**src/rtl/mvm_sequencer.sv**
```systemverilog
// -----------------------------------------------------------------------------
// mvm_sequencer
//
// Control and datapath for the matrix-vector multiply accelerator behind the
// MVM, DIC and HS custom instructions. An accepted start fetches an N-vector x
// and then an NxN row-major matrix M through the shared data-memory port, and
// accumulates y = M*x into an internal result buffer. The sequencer gives way
// to the CPU in every cycle the CPU owns the port.
//
// Ports:
//   clk           rising-edge clock
//   rst_n         synchronous active-low reset
//   acc_start     start request (ACC), accepted only in IDLE
//   mat_base      matrix base address, captured on an accepted start
//   vec_base      vector base address, captured on an accepted start
//   cpu_mem_busy  CPU owns the memory port this cycle; no request may issue
//   mem_req       read request to data memory
//   mem_addr      read address, valid while mem_req=1
//   mem_rdata     read data, valid one cycle after a granted request
//   dic_idx       result element select (DIC)
//   dic_data      y[dic_idx], combinational, live accumulator value
//   hs_ack        HS executed; releases DONE
//   hs_status     {zeros, done, busy}
//   busy          high while fetching (FETCH_X, FETCH_M)
//   done          high in DONE
// -----------------------------------------------------------------------------
module mvm_sequencer #(
    parameter int unsigned DATA_W  = 16,
    parameter int unsigned ADDR_W  = 16,
    parameter int unsigned VEC_LEN = 4,
    parameter int unsigned IDX_W   = 2
) (
    input  logic              clk,
    input  logic              rst_n,
    input  logic              acc_start,
    input  logic [ADDR_W-1:0] mat_base,
    input  logic [ADDR_W-1:0] vec_base,
    input  logic              cpu_mem_busy,
    output logic              mem_req,
    output logic [ADDR_W-1:0] mem_addr,
    input  logic [DATA_W-1:0] mem_rdata,
    input  logic [IDX_W-1:0]  dic_idx,
    output logic [DATA_W-1:0] dic_data,
    input  logic              hs_ack,
    output logic [DATA_W-1:0] hs_status,
    output logic              busy,
    output logic              done
);

    // Request counter must be able to hold N*N (one past the last matrix read).
    localparam int unsigned CNT_W  = 2 * IDX_W + 1;
    localparam int unsigned MIDX_W = 2 * IDX_W;

    localparam logic [CNT_W-1:0] X_REQS = CNT_W'(VEC_LEN);
    localparam logic [CNT_W-1:0] X_LAST = CNT_W'(VEC_LEN - 1);
    localparam logic [CNT_W-1:0] M_REQS = CNT_W'(VEC_LEN * VEC_LEN);

    typedef enum logic [1:0] {
        S_IDLE,
        S_FETCH_X,
        S_FETCH_M,
        S_DONE
    } state_e;

    state_e              state_q, state_d;
    logic [ADDR_W-1:0]   mat_base_q, mat_base_d;
    logic [ADDR_W-1:0]   vec_base_q, vec_base_d;
    logic [CNT_W-1:0]    req_cnt_q, req_cnt_d;
    logic                pend_q, pend_d;
    logic                pend_m_q, pend_m_d;
    logic [MIDX_W-1:0]   rsp_idx_q, rsp_idx_d;
    logic [DATA_W-1:0]   x_q [VEC_LEN];
    logic [DATA_W-1:0]   x_d [VEC_LEN];
    logic [DATA_W-1:0]   y_q [VEC_LEN];
    logic [DATA_W-1:0]   y_d [VEC_LEN];

    logic                reads_left;
    logic [IDX_W-1:0]    rsp_row;
    logic [IDX_W-1:0]    rsp_col;
    logic                last_m_rsp;
    logic [ADDR_W-1:0]   addr_base;

    // -------------------------------------------------------------------------
    // Request side
    // -------------------------------------------------------------------------
    always_comb begin
        reads_left = 1'b0;
        case (state_q)
            S_FETCH_X: reads_left = (req_cnt_q < X_REQS);
            S_FETCH_M: reads_left = (req_cnt_q < M_REQS);
            default:   reads_left = 1'b0;
        endcase
    end

    assign mem_req   = reads_left && !cpu_mem_busy;

    // Row-major layout makes i*N+j equal to the running request count, so one
    // counter serves both loops; the sum wraps naturally at ADDR_W bits.
    assign addr_base = (state_q == S_FETCH_M) ? mat_base_q : vec_base_q;
    assign mem_addr  = addr_base + ADDR_W'(req_cnt_q);

    // -------------------------------------------------------------------------
    // Response side: index of the word arriving this cycle
    // -------------------------------------------------------------------------
    assign rsp_row    = rsp_idx_q[MIDX_W-1:IDX_W];
    assign rsp_col    = rsp_idx_q[IDX_W-1:0];
    assign last_m_rsp = pend_q && pend_m_q && (rsp_idx_q == '1);

    // -------------------------------------------------------------------------
    // Next-state logic
    // -------------------------------------------------------------------------
    always_comb begin
        state_d    = state_q;
        mat_base_d = mat_base_q;
        vec_base_d = vec_base_q;
        req_cnt_d  = req_cnt_q;
        pend_d     = mem_req;
        pend_m_d   = (state_q == S_FETCH_M);
        rsp_idx_d  = req_cnt_q[MIDX_W-1:0];
        for (int unsigned i = 0; i < VEC_LEN; i++) begin
            x_d[i] = x_q[i];
            y_d[i] = y_q[i];
        end

        if (mem_req) begin
            req_cnt_d = req_cnt_q + 1'b1;
        end

        // Responses are handled independently of the current state: the last
        // x word lands in the first FETCH_M cycle, tagged by pend_m_q=0.
        if (pend_q) begin
            if (pend_m_q) begin
                y_d[rsp_row] = y_q[rsp_row] + mem_rdata * x_q[rsp_col];
            end else begin
                x_d[rsp_col] = mem_rdata;
            end
        end

        case (state_q)
            S_IDLE: begin
                if (acc_start) begin
                    mat_base_d = mat_base;
                    vec_base_d = vec_base;
                    req_cnt_d  = '0;
                    for (int unsigned i = 0; i < VEC_LEN; i++) begin
                        y_d[i] = '0;
                    end
                    state_d = S_FETCH_X;
                end
            end
            S_FETCH_X: begin
                if (mem_req && (req_cnt_q == X_LAST)) begin
                    req_cnt_d = '0;
                    state_d   = S_FETCH_M;
                end
            end
            S_FETCH_M: begin
                if (last_m_rsp) begin
                    state_d = S_DONE;
                end
            end
            S_DONE: begin
                if (hs_ack) begin
                    state_d = S_IDLE;
                end
            end
            default: state_d = S_IDLE;
        endcase
    end

    // -------------------------------------------------------------------------
    // State registers
    // -------------------------------------------------------------------------
    always_ff @(posedge clk) begin
        if (!rst_n) begin
            state_q    <= S_IDLE;
            mat_base_q <= '0;
            vec_base_q <= '0;
            req_cnt_q  <= '0;
            pend_q     <= 1'b0;
            pend_m_q   <= 1'b0;
            rsp_idx_q  <= '0;
            for (int unsigned i = 0; i < VEC_LEN; i++) begin
                x_q[i] <= '0;
                y_q[i] <= '0;
            end
        end else begin
            state_q    <= state_d;
            mat_base_q <= mat_base_d;
            vec_base_q <= vec_base_d;
            req_cnt_q  <= req_cnt_d;
            pend_q     <= pend_d;
            pend_m_q   <= pend_m_d;
            rsp_idx_q  <= rsp_idx_d;
            for (int unsigned i = 0; i < VEC_LEN; i++) begin
                x_q[i] <= x_d[i];
                y_q[i] <= y_d[i];
            end
        end
    end

    // -------------------------------------------------------------------------
    // CPU-visible outputs
    // -------------------------------------------------------------------------
    assign busy      = (state_q == S_FETCH_X) || (state_q == S_FETCH_M);
    assign done      = (state_q == S_DONE);
    assign hs_status = {{(DATA_W-2){1'b0}}, done, busy};
    assign dic_data  = y_q[dic_idx];

endmodule

```
**config.mk**
```make
export PLATFORM = ihp-sg13g2
export DESIGN_NAME = mvm_sequencer
export DESIGN_NICKNAME = d
export VERILOG_FILES = /design/src/rtl/mvm_sequencer.sv
export SDC_FILE = /design/constraint.sdc
export NUM_CORES = 1
export LEC_CHECK = 0
export BUFFER_PORTS_ARGS = -buffer_cell sg13g2_buf_2
export CORE_MARGIN = 24
export CORE_UTILIZATION = 45
export DETAILED_ROUTE_END_ITERATION = 8
export PLACE_DENSITY_LB_ADDON = 0.3
export SLEW_MARGIN = 10
export SYNTH_ARGS = -nofsm -noshare
export SYNTH_HDL_FRONTEND = slang
export SYNTH_SLANG_ARGS = --single-unit
```
**constraint.sdc**
```tcl
create_clock -name clk -period 9.35 [get_ports clk]
set_clock_uncertainty 0.15 [all_clocks]
set_input_delay 0.935 -clock clk [delete_from_list [all_inputs] [get_ports clk]]
set_output_delay 0.935 -clock clk [all_outputs]
set_load 0.005 [all_outputs]
```
==> run summary, run 1 <==
Pre-antenna DRT Iters -> 5
fin crit share -> 0.5285
power share of the sequential group -> 0.516
failing checks -> max-fanout violations
Hold Crit Class -> register to register
Area after DPL -> 0.03007 mm2
vias -> 13,900
Residual DRC -> 0
final net count -> 2,307
area of the multi-input gates -> 0.01843 mm2
worst relative slew slack -> 0.7634
Port Buffers -> 91
Routed WL -> 60.20 mm
cell count after placement -> 2,201
share of layout cells above drive strength 1 -> 0.06584
Register Area -> 0.008475 mm2
drt via density -> 6.143
clock buffer count from CTS -> 49
CTS tree -> done
number of cell rows -> 66
Min-Delay Startpoint -> y_q[1][1]$_SDFF_PN0_
largest net degree at the start of global routing -> 17
Final Hold Viols -> 0
CTS H-Tree Depth -> 5
Tmin final -> 4941 ps
Util after Layout -> 0.4996
Post-Syn Area -> 0.02905 mm2
Combinational Power Share -> 0.100
Final ANT Viol Nets -> 0
RSZ-0062 raised after global routing -> no
max-cap violations -> 0
Worst Slack Setup Final -> 4409 ps
CP Data Arrival Time -> 5060 ps
vias in the first global route -> 14,020
Die X -> 302.1 um
R2R Setup Slk -> 4410 ps
pre-CTS WS -> 4473 ps
WHS -> 163.2 ps
Least-Margin Pin Slew -> 593.3 ps
Area Overhead vs Synth -> 8.931%
Post CTS Setup Buffer Count -> 0
Layout Cells excl Fill -> 2,263
total negative slack -> 0 ps
1st-iter DRT viols -> 708
Filler Cell Count -> 3,719
Syn. warnings -> 1
Seq cells post-synth -> 173
Lkg Pwr -> 2120 nW
Root Driver -> buf_8
tap cells -> 0
final instance area -> 0.03165 mm2
GR Util All Layers -> 0.08661
final weighted congestion in routability-driven placement -> 0.5305
Clk pwr share -> 0.384
register area share after synthesis -> 0.2917
first-pass GRT wire length -> 93.79 mm
post-synthesis cell count -> 2,043
worst path required time -> 9470 ps
sw frac -> 0.1852
WL/cell -> 26.60 um
reg2reg start -> rsp_idx_q[0]$_SDFF_PN0_
Core Region -> 0.06335 mm2
Post-CTS Hold Buffers -> 0
total power -> 1.980 mW
Worst Path Max Fanout -> 8
clock latency on the worst-skew pair -> 370 ps
die area -> 0.09126 mm2
CTS Sinks -> 173
die height -> 302.1 um
antenna cells -> 0
Crit Path Class -> register to register
Syn Area/Cell -> 14.22 um2
commonest non-fill, non-tap cells in the layout -> nand2_1 (239), xnor2_1 (189), nor2_1 (179)
Max Fclk -> 202.4 MHz
post-synth cell types -> 39
deepest clock path buffer count -> 3
status -> complete, but fails checks
starting density of the core -> 0.4586
Int Power -> 1.611 mW
peak supply drop -> 944.1 uV
crit path launch -> rsp_idx_q[0]$_SDFF_PN0_
Crit. End Element -> register
initial antenna violation count -> 0
pins over their fanout limit -> 1
pwr dens -> 62.57 mW/mm2
final-report setup violation count -> 0
total gr overflow -> 0
most common cell after layout, fill and taps aside -> nand2_1
Clock transition at path regs -> 30 ps
switching pwr -> 0.3668 mW
Hold Path Depth -> 2
r2r worst-path depth -> 24
reg2reg end -> y_q[1][15]$_SDFF_PN0_
IO Count -> 106
Post-CTS Resized -> 0
number of max-slew violations in the final report -> 0
Worst setup SP type -> register
dpl hpwl -> 48.60 mm
hold endpoint -> y_q[1][1]$_SDFF_PN0_
synthesized netlist by cell type, drive strengths merged:
cell type | n | area, um2
mux2 | 132 | 2395
a21oi | 128 | 1172
mux4 | 49 | 1867
xor2 | 78 | 1132
buf | 234 | 1990
tielo | 1 | 7.258
nor3 | 55 | 506.2
or3 | 11 | 139.7
dfrbpq | 173 | 8475
nand3b | 6 | 76.20
nand3 | 46 | 417.3
nor4 | 7 | 97.98
and2 | 153 | 1388
a22oi | 55 | 596.7
and4 | 2 | 29.03
nand2 | 239 | 1735
or2 | 26 | 235.9
xnor2 | 189 | 2743
and3 | 19 | 241.3
inv | 27 | 147.0
or4 | 2 | 29.03
a21o | 34 | 431.8
a221oi | 14 | 203.2
nor2b | 29 | 270.3
nand4 | 10 | 108.9
nand2b | 33 | 299.4
tiehi | 1 | 7.258
o21ai | 110 | 997.9
nor2 | 180 | 1310
cells by family after synthesis:
logic type	Yosys count	share of synthesized area
AO/OA/AOI/OAI	341	0.1171
buffers and inverters	261	0.07358
XOR/XNOR	267	0.1334
other	2	0.0004997
AND/OR/NAND/NOR	818	0.2370
multiplexers	181	0.1467
flip-flops	173	0.2917
power groups by stage:
stage | combinational [mW] | sequential [mW] | clock [mW]
final | 0.199 | 1.02 | 0.760
after global routing | 0.219 | 1.02 | 0.806
after CTS | 0.197 | 1.02 | 0.770
after detailed placement | 0.196 | 1.03 | 0
after global placement | 0.193 | 1.03 | 0
after floorplan | 0.155 | 1.03 | 0
layer usage:
layer | wire length (um) | global-route usage
Metal5 | 102 | 0
Metal4 | 1879 | 0.001085
Metal3 | 26740 | 0.1402
Metal2 | 31470 | 0.2124
worst max-delay path by stage:
stage                            end
2_1_floorplan  y_q[0][15]$_SDFF_PN0_
3_3_place_gp   y_q[0][15]$_SDFF_PN0_
3_5_place_dp   y_q[1][15]$_SDFF_PN0_
4_1_cts        y_q[1][15]$_SDFF_PN0_
5_1_grt        y_q[3][15]$_SDFF_PN0_
6_report       y_q[1][15]$_SDFF_PN0_
critical path: stages, from the launching register on:
cell and delay (ps):
dfrbpq_1 250, buf_1 210, buf_1 280, buf_1 300, buf_1 290, mux4_1 350
buf_1 150, xnor2_1 90, nand4_1 350, nand3_1 100, a21oi_1 60, nor4_2 160
xnor2_1 170, xor2_1 200, xor2_1 210, xnor2_1 130, xor2_1 180, a22oi_1 80
a21o_1 200, a221oi_1 230, and3_2 200, o21ai_1 70, and3_1 110, mux2_1 150
a21o_1 130
area by class of cell:
type                    count  area share
flip-flops and latches    173      0.2678
tie cells                 187     0.04288
repair buffers            207     0.05269
multi-input cells        1607      0.5822
clock buffers              49     0.04753
inverters                  27    0.004644
clock inverters            13    0.002236
sequential cells by signal, indices dropped and copies added, names as in the netlist:
signal and cells:
x_q 64, pend_q 1, y_q 64, state_q 2, rsp_idx_q 4, pend_m_q 1
req_cnt_q 5, vec_base_q 16, mat_base_q 16
(Power assumes the default switching activity.)
==> run 2, diff against run 1 <==
==> constraint.sdc (replaced) <==
create_clock -name clk -period 4.9 [get_ports clk]
set_clock_uncertainty 0.15 [all_clocks]
set_input_delay 0.49 -clock clk [delete_from_list [all_inputs] [get_ports clk]]
set_output_delay 0.49 -clock clk [all_outputs]
set_load 0.005 [all_outputs]
==> run 2 against run 1 <==
  * Non-clock buffer count grew 4
  * Critical path type unchanged
  * Via count grew 0.95%
  * Utilization grew 0.066 points
  * Register-to-register slack lost 3800 ps
  * First-iteration DRC count grew 21%
  * The flow still finishes with violations (max-fanout violations)
  * Sequential share of layout area is essentially flat
  * Setup slack lost 3800 ps
  * Count of clock-buffer cells in the layout is the same
  * Critical path depth shrank 2
==> run summary, run 2 (synthesis results as in run 1) <==
total gr overflow -> 0 (unchanged)
WL Metal3 -> 27.10 mm (+1.3%)
CTS tree -> done
Port Buffers -> 91 (unchanged)
status -> complete, but fails checks
final-report setup violation count -> 0 (unchanged)
Min-Delay Startpoint -> y_q[0][8]$_SDFF_PN0_
GR Util All Layers -> 0.08675 (+0.0001465)
number of cell rows -> 66 (unchanged)
IO Count -> 106 (unchanged)
Filler Cell Count -> 3,693 (-0.70%)
CP most frequent cell -> o21ai_1
die height -> 302.1 um (unchanged)
vias -> 14,030 (+0.95%)
antenna cells -> 0 (unchanged)
Clock transition at path regs -> 30 ps (about the same)
Lkg Pwr -> 2124 nW (+0.20%)
first-pass GRT wire length -> 93.96 mm (+0.18%)
Combinational Power Share -> 0.101 (about the same)
Final ANT Viol Nets -> 0 (unchanged)
Critical Path, Cell by Cell -> buf_2 > buf_4 > mux4_1 > buf_1 > nand2_1 > a21oi_1 > o21ai_1 > a221oi_1 > nor4_2 > xnor2_1 > xor2_1 > xnor2_1 > xnor2_1 > a21oi_2 > nor3_1 > o21ai_1 > a221oi_1 > and3_2 > o21ai_1 > or3_1 > o21ai_1 > a21o_1
crit path launch -> rsp_idx_q[0]$_SDFF_PN0_
total negative slack -> 0 ps (unchanged)
worst relative slew slack -> 0.6917 (-0.07165)
1st-iter DRT viols -> 856 (+21%)
Metal4 wire length -> 2.353 mm (+25%)
CTS Sinks -> 173 (unchanged)
failing checks -> max-fanout violations
Tmin final -> 4288 ps (-653.3 ps)
starting density of the core -> 0.4586 (unchanged)
reg2reg start -> rsp_idx_q[0]$_SDFF_PN0_
initial antenna violation count -> 0 (unchanged)
deepest clock path buffer count -> 3 (unchanged)
worst path required time -> 5020 ps (-4450 ps)
final instance area -> 0.03169 mm2 (+0.13%)
Residual DRC -> 0 (unchanged)
Pre-antenna DRT Iters -> 5 (unchanged)
WL/cell -> 26.83 um (+0.86%)
CTS H-Tree Depth -> 5 (unchanged)
clock latency on the worst-skew pair -> 380 ps (about the same)
Top Registers -> x_q x64, y_q x64
fin crit share -> 0.8751 (+0.3466)
final weighted congestion in routability-driven placement -> 0.5317 (+0.23%)
sw frac -> 0.1882 (+0.002960)
Area Overhead vs Synth -> 9.074%
Area after DPL -> 0.03011 mm2 (+0.14%)
Worst Path Max Fanout -> 8 (unchanged)
Clk pwr share -> 0.385 (about the same)
slowest stage delay, CP -> 310 ps (-40 ps)
drt via density -> 6.191 (+0.77%)
Core Region -> 0.06335 mm2 (unchanged)
Crit. End Element -> register
Hold Crit Class -> register to register
most common cell after layout, fill and taps aside -> nand2_1
Post CTS Setup Buffer Count -> 0 (unchanged)
vias in the first global route -> 13,960 (-0.39%)
Crit Path Class -> register to register
number of max-slew violations in the final report -> 0 (unchanged)
Die X -> 302.1 um (unchanged)
Final Hold Viols -> 0 (unchanged)
tap cells -> 0 (unchanged)
CP Data Arrival Time -> 4400 ps (-660 ps)
switching pwr -> 0.7132 mW (+94%)
clock buffer count from CTS -> 49 (unchanged)
CP max stage cell -> dfrbpq_1
Routed WL -> 60.82 mm (+1.0%)
share of layout cells above drive strength 1 -> 0.06749 (+0.001648)
Post-CTS Hold Buffers -> 0 (unchanged)
Post-CTS Resized -> 0 (unchanged)
power share of the sequential group -> 0.514 (-0.002)
pwr dens -> 119.6 mW/mm2 (+91%)
die area -> 0.09126 mm2 (unchanged)
RSZ-0062 raised after global routing -> no
Max Fclk -> 233.2 MHz (+15%)
Least-Margin Pin Slew -> 773.0 ps (+179.6 ps)
peak supply drop -> 5050 uV (+430%)
dpl hpwl -> 49.31 mm (+1.5%)
Root Driver -> buf_8
final net count -> 2,311 (+0.17%)
Metal2 wire length -> 31.34 mm (-0.42%)
Worst setup SP type -> register
largest net degree at the start of global routing -> 17 (unchanged)
commonest non-fill, non-tap cells in the layout -> nand2_1 (239), xnor2_1 (189), nor2_1 (179)
max-cap violations -> 0 (unchanged)
Int Power -> 3.075 mW (+91%)
pins over their fanout limit -> 1 (unchanged)
## run 2: cell count changes in the layout (fill, tap and decap cells not counted)
| cell | delta |
|---|---|
| buf_4 | +1 |
| buf_2 | +3 |
## run 2: worst paths after layout
path | end | slack [ps] | cells past startpoint
setup reg to reg | y_q[3][15]$_SDFF_PN0_ | 610 | 22
setup / recovery | y_q[3][15]$_SDFF_PN0_ | 610 | 22
hold / removal | y_q[0][8]$_SDFF_PN0_ | 160 | 2
hold reg to reg | y_q[0][8]$_SDFF_PN0_ | 160 | 2
## run 2: area by class of cell
cell class | instances | area [um2] | area share
flip-flops and latches | 173 | 8475 | 0.2674
multi-input cells | 1607 | 18430 | 0.5814
tie cells | 187 | 1357 | 0.04283
inverters | 27 | 147.0 | 0.004638
clock buffers | 49 | 1504 | 0.04747
repair buffers | 211 | 1709 | 0.05394
clock inverters | 13 | 70.76 | 0.002233
## run 2: power groups by stage
stage / Combinational, mW / Sequential (mW) / Clock (mW)
global placement: 0.369 / 1.96 / 0
global route: 0.419 / 1.95 / 1.54
detailed placement: 0.375 / 1.97 / 0
floorplan: 0.296 / 1.96 / 0
CTS: 0.377 / 1.95 / 1.48
finish: 0.381 / 1.95 / 1.46
## run 2: per-stage QoR
step / hold WS (ps) / cells / total power, mW / utilization / setup WS, ps
floorplan: 137.0 / 2228 / 2.255 / - / 1189
global placement: 148.1 / 2205 / 2.334 / 0.4754 / 716.2
detailed placement: 155.0 / 2205 / 2.340 / 0.4754 / 598.7
CTS: 139.0 / 2267 / 3.802 / 0.5002 / 682.9
global route: 136.7 / 2267 / 3.909 / 0.5002 / 249.0
finish: 160.3 / 2267 / 3.790 / 0.5002 / 611.9
## run 2: metal layers
| layer | part of all wire | vias to the layer above | track usage |
|---|---|---|---|
| Metal1 | - | 7268 | - |
| Metal2 | 0.52 | 6393 | 0.2147 |
| Metal3 | 0.45 | 366 | 0.1391 |
| Metal4 | 0.039 | 7 | 0.0007547 |
| Metal5 | 0.00048 | - | 0 |
## run 2: critical path, delay by kind of cell, from the launching register on
kind / cells / cell delay, ps
mux: 1 / 280
buf+inv: 3 / 520
compound gates: 9 / 1190
simple gates: 5 / 980
xor+xnor: 4 / 760
flops: 1 / 310
==> run 3, diff against run 2 <==
==> constraint.sdc (replaced) <==
create_clock -name clk -period 4.2 [get_ports clk]
set_clock_uncertainty 0.15 [all_clocks]
set_input_delay 0.42 -clock clk [delete_from_list [all_inputs] [get_ports clk]]
set_output_delay 0.42 -clock clk [all_outputs]
set_load 0.005 [all_outputs]
==> run 3 against run 2 <==
  * The flow still finishes with violations (max-fanout violations)
  * Count of clock-buffer cells in the layout did not move
  * Die area did not move
  * Final area rose by 0.93%
  * Sequential cell count did not move
  * Critical path type unchanged
  * Critical path depth rose by 1
  * Routed wire length fell by 0.64%
==> run summary, run 3 (synthesis results as in run 1) <==
status -> complete, but fails checks
failing checks -> max-fanout violations
area of the multi-input gates -> 0.01844 mm2 (about the same)
Residual DRC -> 0 (unchanged)
Top Registers -> x_q x64, y_q x64
Crit Path Class -> register to register
clock latency on the worst-skew pair -> 380 ps (about the same)
CTS tree -> done
crit path launch -> rsp_idx_q[0]$_SDFF_PN0_
reg2reg start -> rsp_idx_q[0]$_SDFF_PN0_
CTS Sinks -> 173 (unchanged)
Hold Crit Class -> input pin to register
Pre-antenna DRT Iters -> 4 (-1)
Clock transition at path regs -> 30 ps (about the same)
Clk pwr share -> 0.384 (about the same)
Lkg Pwr -> 2097 nW (-1.3%)
Final ANT Viol Nets -> 0 (unchanged)
antenna cells -> 0 (unchanged)
final-report setup violation count -> 0 (unchanged)
Routed WL -> 60.43 mm (-0.64%)
max-cap violations -> 0 (unchanged)
most common cell after layout, fill and taps aside -> nand2_1
sw frac -> 0.1865 (-0.001658)
number of max-slew violations in the final report -> 0 (unchanged)
Core Region -> 0.06335 mm2 (unchanged)
Least-Margin Pin Slew -> 615.7 ps (-157.3 ps)
Crit. End Element -> register
CTS H-Tree Depth -> 5 (unchanged)
Final Hold Viols -> 0 (unchanged)
commonest non-fill, non-tap cells in the layout -> nand2_1 (239), xnor2_1 (189), nor2_1 (179)
fin crit share -> 0.9465 (+0.07143)
die height -> 302.1 um (unchanged)
worst relative slew slack -> 0.7545 (+0.06273)
WHS -> 129.1 ps (-31.17 ps)
first-pass GRT wire length -> 93.12 mm (-0.89%)
pins over their fanout limit -> 1 (unchanged)
IO Count -> 106 (unchanged)
tap cells -> 0 (unchanged)
die area -> 0.09126 mm2 (unchanged)
power share of the sequential group -> 0.515 (about the same)
Die X -> 302.1 um (unchanged)
Tmin final -> 3975 ps (-312.6 ps)
Register Area -> 0.008475 mm2 (unchanged)
Worst Path Max Fanout -> 8 (unchanged)
initial antenna violation count -> 0 (unchanged)
WL/cell -> 26.30 um (-2.0%)
worst path required time -> 4320 ps (-700 ps)
vias -> 14,060 (+0.17%)
Combinational Power Share -> 0.102 (about the same)
vias in the first global route -> 13,960 (-0.014%)
CP Data Arrival Time -> 4090 ps (-310 ps)
starting density of the core -> 0.4586 (unchanged)
Int Power -> 3.592 mW (+17%)
largest net degree at the start of global routing -> 17 (unchanged)
pwr dens -> 138.1 mW/mm2 (+15%)
Max Fclk -> 251.5 MHz (+7.9%)
Post-CTS Hold Buffers -> 0 (unchanged)
number of cell rows -> 66 (unchanged)
1st-iter DRT viols -> 838 (-2.1%)
Min-Delay Startpoint -> hs_ack
drt via density -> 6.117 (-1.2%)
deepest clock path buffer count -> 3 (unchanged)
dpl hpwl -> 49.06 mm (-0.51%)
total gr overflow -> 0 (unchanged)
Area after DPL -> 0.03020 mm2 (+0.28%)
final net count -> 2,342 (+1.3%)
final weighted congestion in routability-driven placement -> 0.5299 (-0.34%)
Worst setup SP type -> register
clock buffer count from CTS -> 49 (unchanged)
GR Util All Layers -> 0.08593 (-0.0008269)
share of layout cells above drive strength 1 -> 0.07659 (+0.009098)
peak supply drop -> 2588 uV (-49%)
Root Driver -> buf_8
switching pwr -> 0.8240 mW (+16%)
Port Buffers -> 91 (unchanged)
final instance area -> 0.03198 mm2 (+0.93%)
Area Overhead vs Synth -> 10.09%
Filler Cell Count -> 3,751 (+1.6%)
total power -> 4.418 mW (+17%)
run 3: area by class of cell:
class | instances | share of cell area
Clock buffer | 49 | 0.04703
Clock inverter | 13 | 0.002213
Inverter | 27 | 0.004595
Multi-Input combinational cell | 1607 | 0.5766
Timing Repair Buffer | 242 | 0.06218
Tie cell | 187 | 0.04243
Sequential cell | 173 | 0.2650
run 3: metrics by stage:
step / utilization / instances / TNS [ps] / setup WS [ps]
after detailed placement: 0.4767 / 2212 / 0 / 124.9
after CTS: 0.5016 / 2274 / 0 / 188.1
final: 0.5049 / 2298 / 0 / 224.5
after global placement: 0.4767 / 2212 / 0 / 209.1
after floorplan: - / 2228 / 0 / 559.1
after global routing: 0.5049 / 2298 / -52.28 / -16.93
run 3: metal layers:
metal	up-vias	track usage	wire length (um)	share of wire
Metal5	-	0	3	0.000050
Metal4	2	0.0001415	1985	0.033
Metal2	6392	0.2121	31770	0.53
Metal3	345	0.1387	26670	0.44
Metal1	7319	-	-	-
run 3: final timing paths:
path | end | slack [ps] | depth (start not counted)
max | y_q[3][15]$_SDFF_PN0_ | 220 | 23
min | state_q[1]$_SDFFE_PN0P_ | 130 | 3
max reg2reg | y_q[3][15]$_SDFF_PN0_ | 220 | 23
min reg2reg | y_q[1][1]$_SDFF_PN0_ | 160 | 2
run 3: critical path, stage by stage, from the launching register on:
cell and delay (ps):
dfrbpq_1 190, buf_2 100, buf_2 160, buf_1 170, mux2_1 220, a22oi_1 190, xor2_1 220, xnor2_1 180
nor4_1 100, nor4_2 140, buf_2 120, xnor2_1 100, xor2_1 200, xnor2_1 150, xnor2_1 180, and3_1 140
nor3_1 120, o21ai_1 120, a221oi_1 240, and3_2 200, o21ai_1 80, or3_1 200, o21ai_1 120, a21o_1 90
run 3: power groups by stage:
stage | Sequential, mW | Combinational, mW | Clock [mW]
global route | 2.27 | 0.497 | 1.79
finish | 2.27 | 0.450 | 1.70
global placement | 2.29 | 0.431 | 0
floorplan | 2.29 | 0.345 | 0
detailed placement | 2.29 | 0.438 | 0
CTS | 2.27 | 0.440 | 1.71
run 3: what timing repair did:
action	CTS	global route
setup endpoints to repair	0	9
setup buffers	0	24
gates resized for setup	0	6
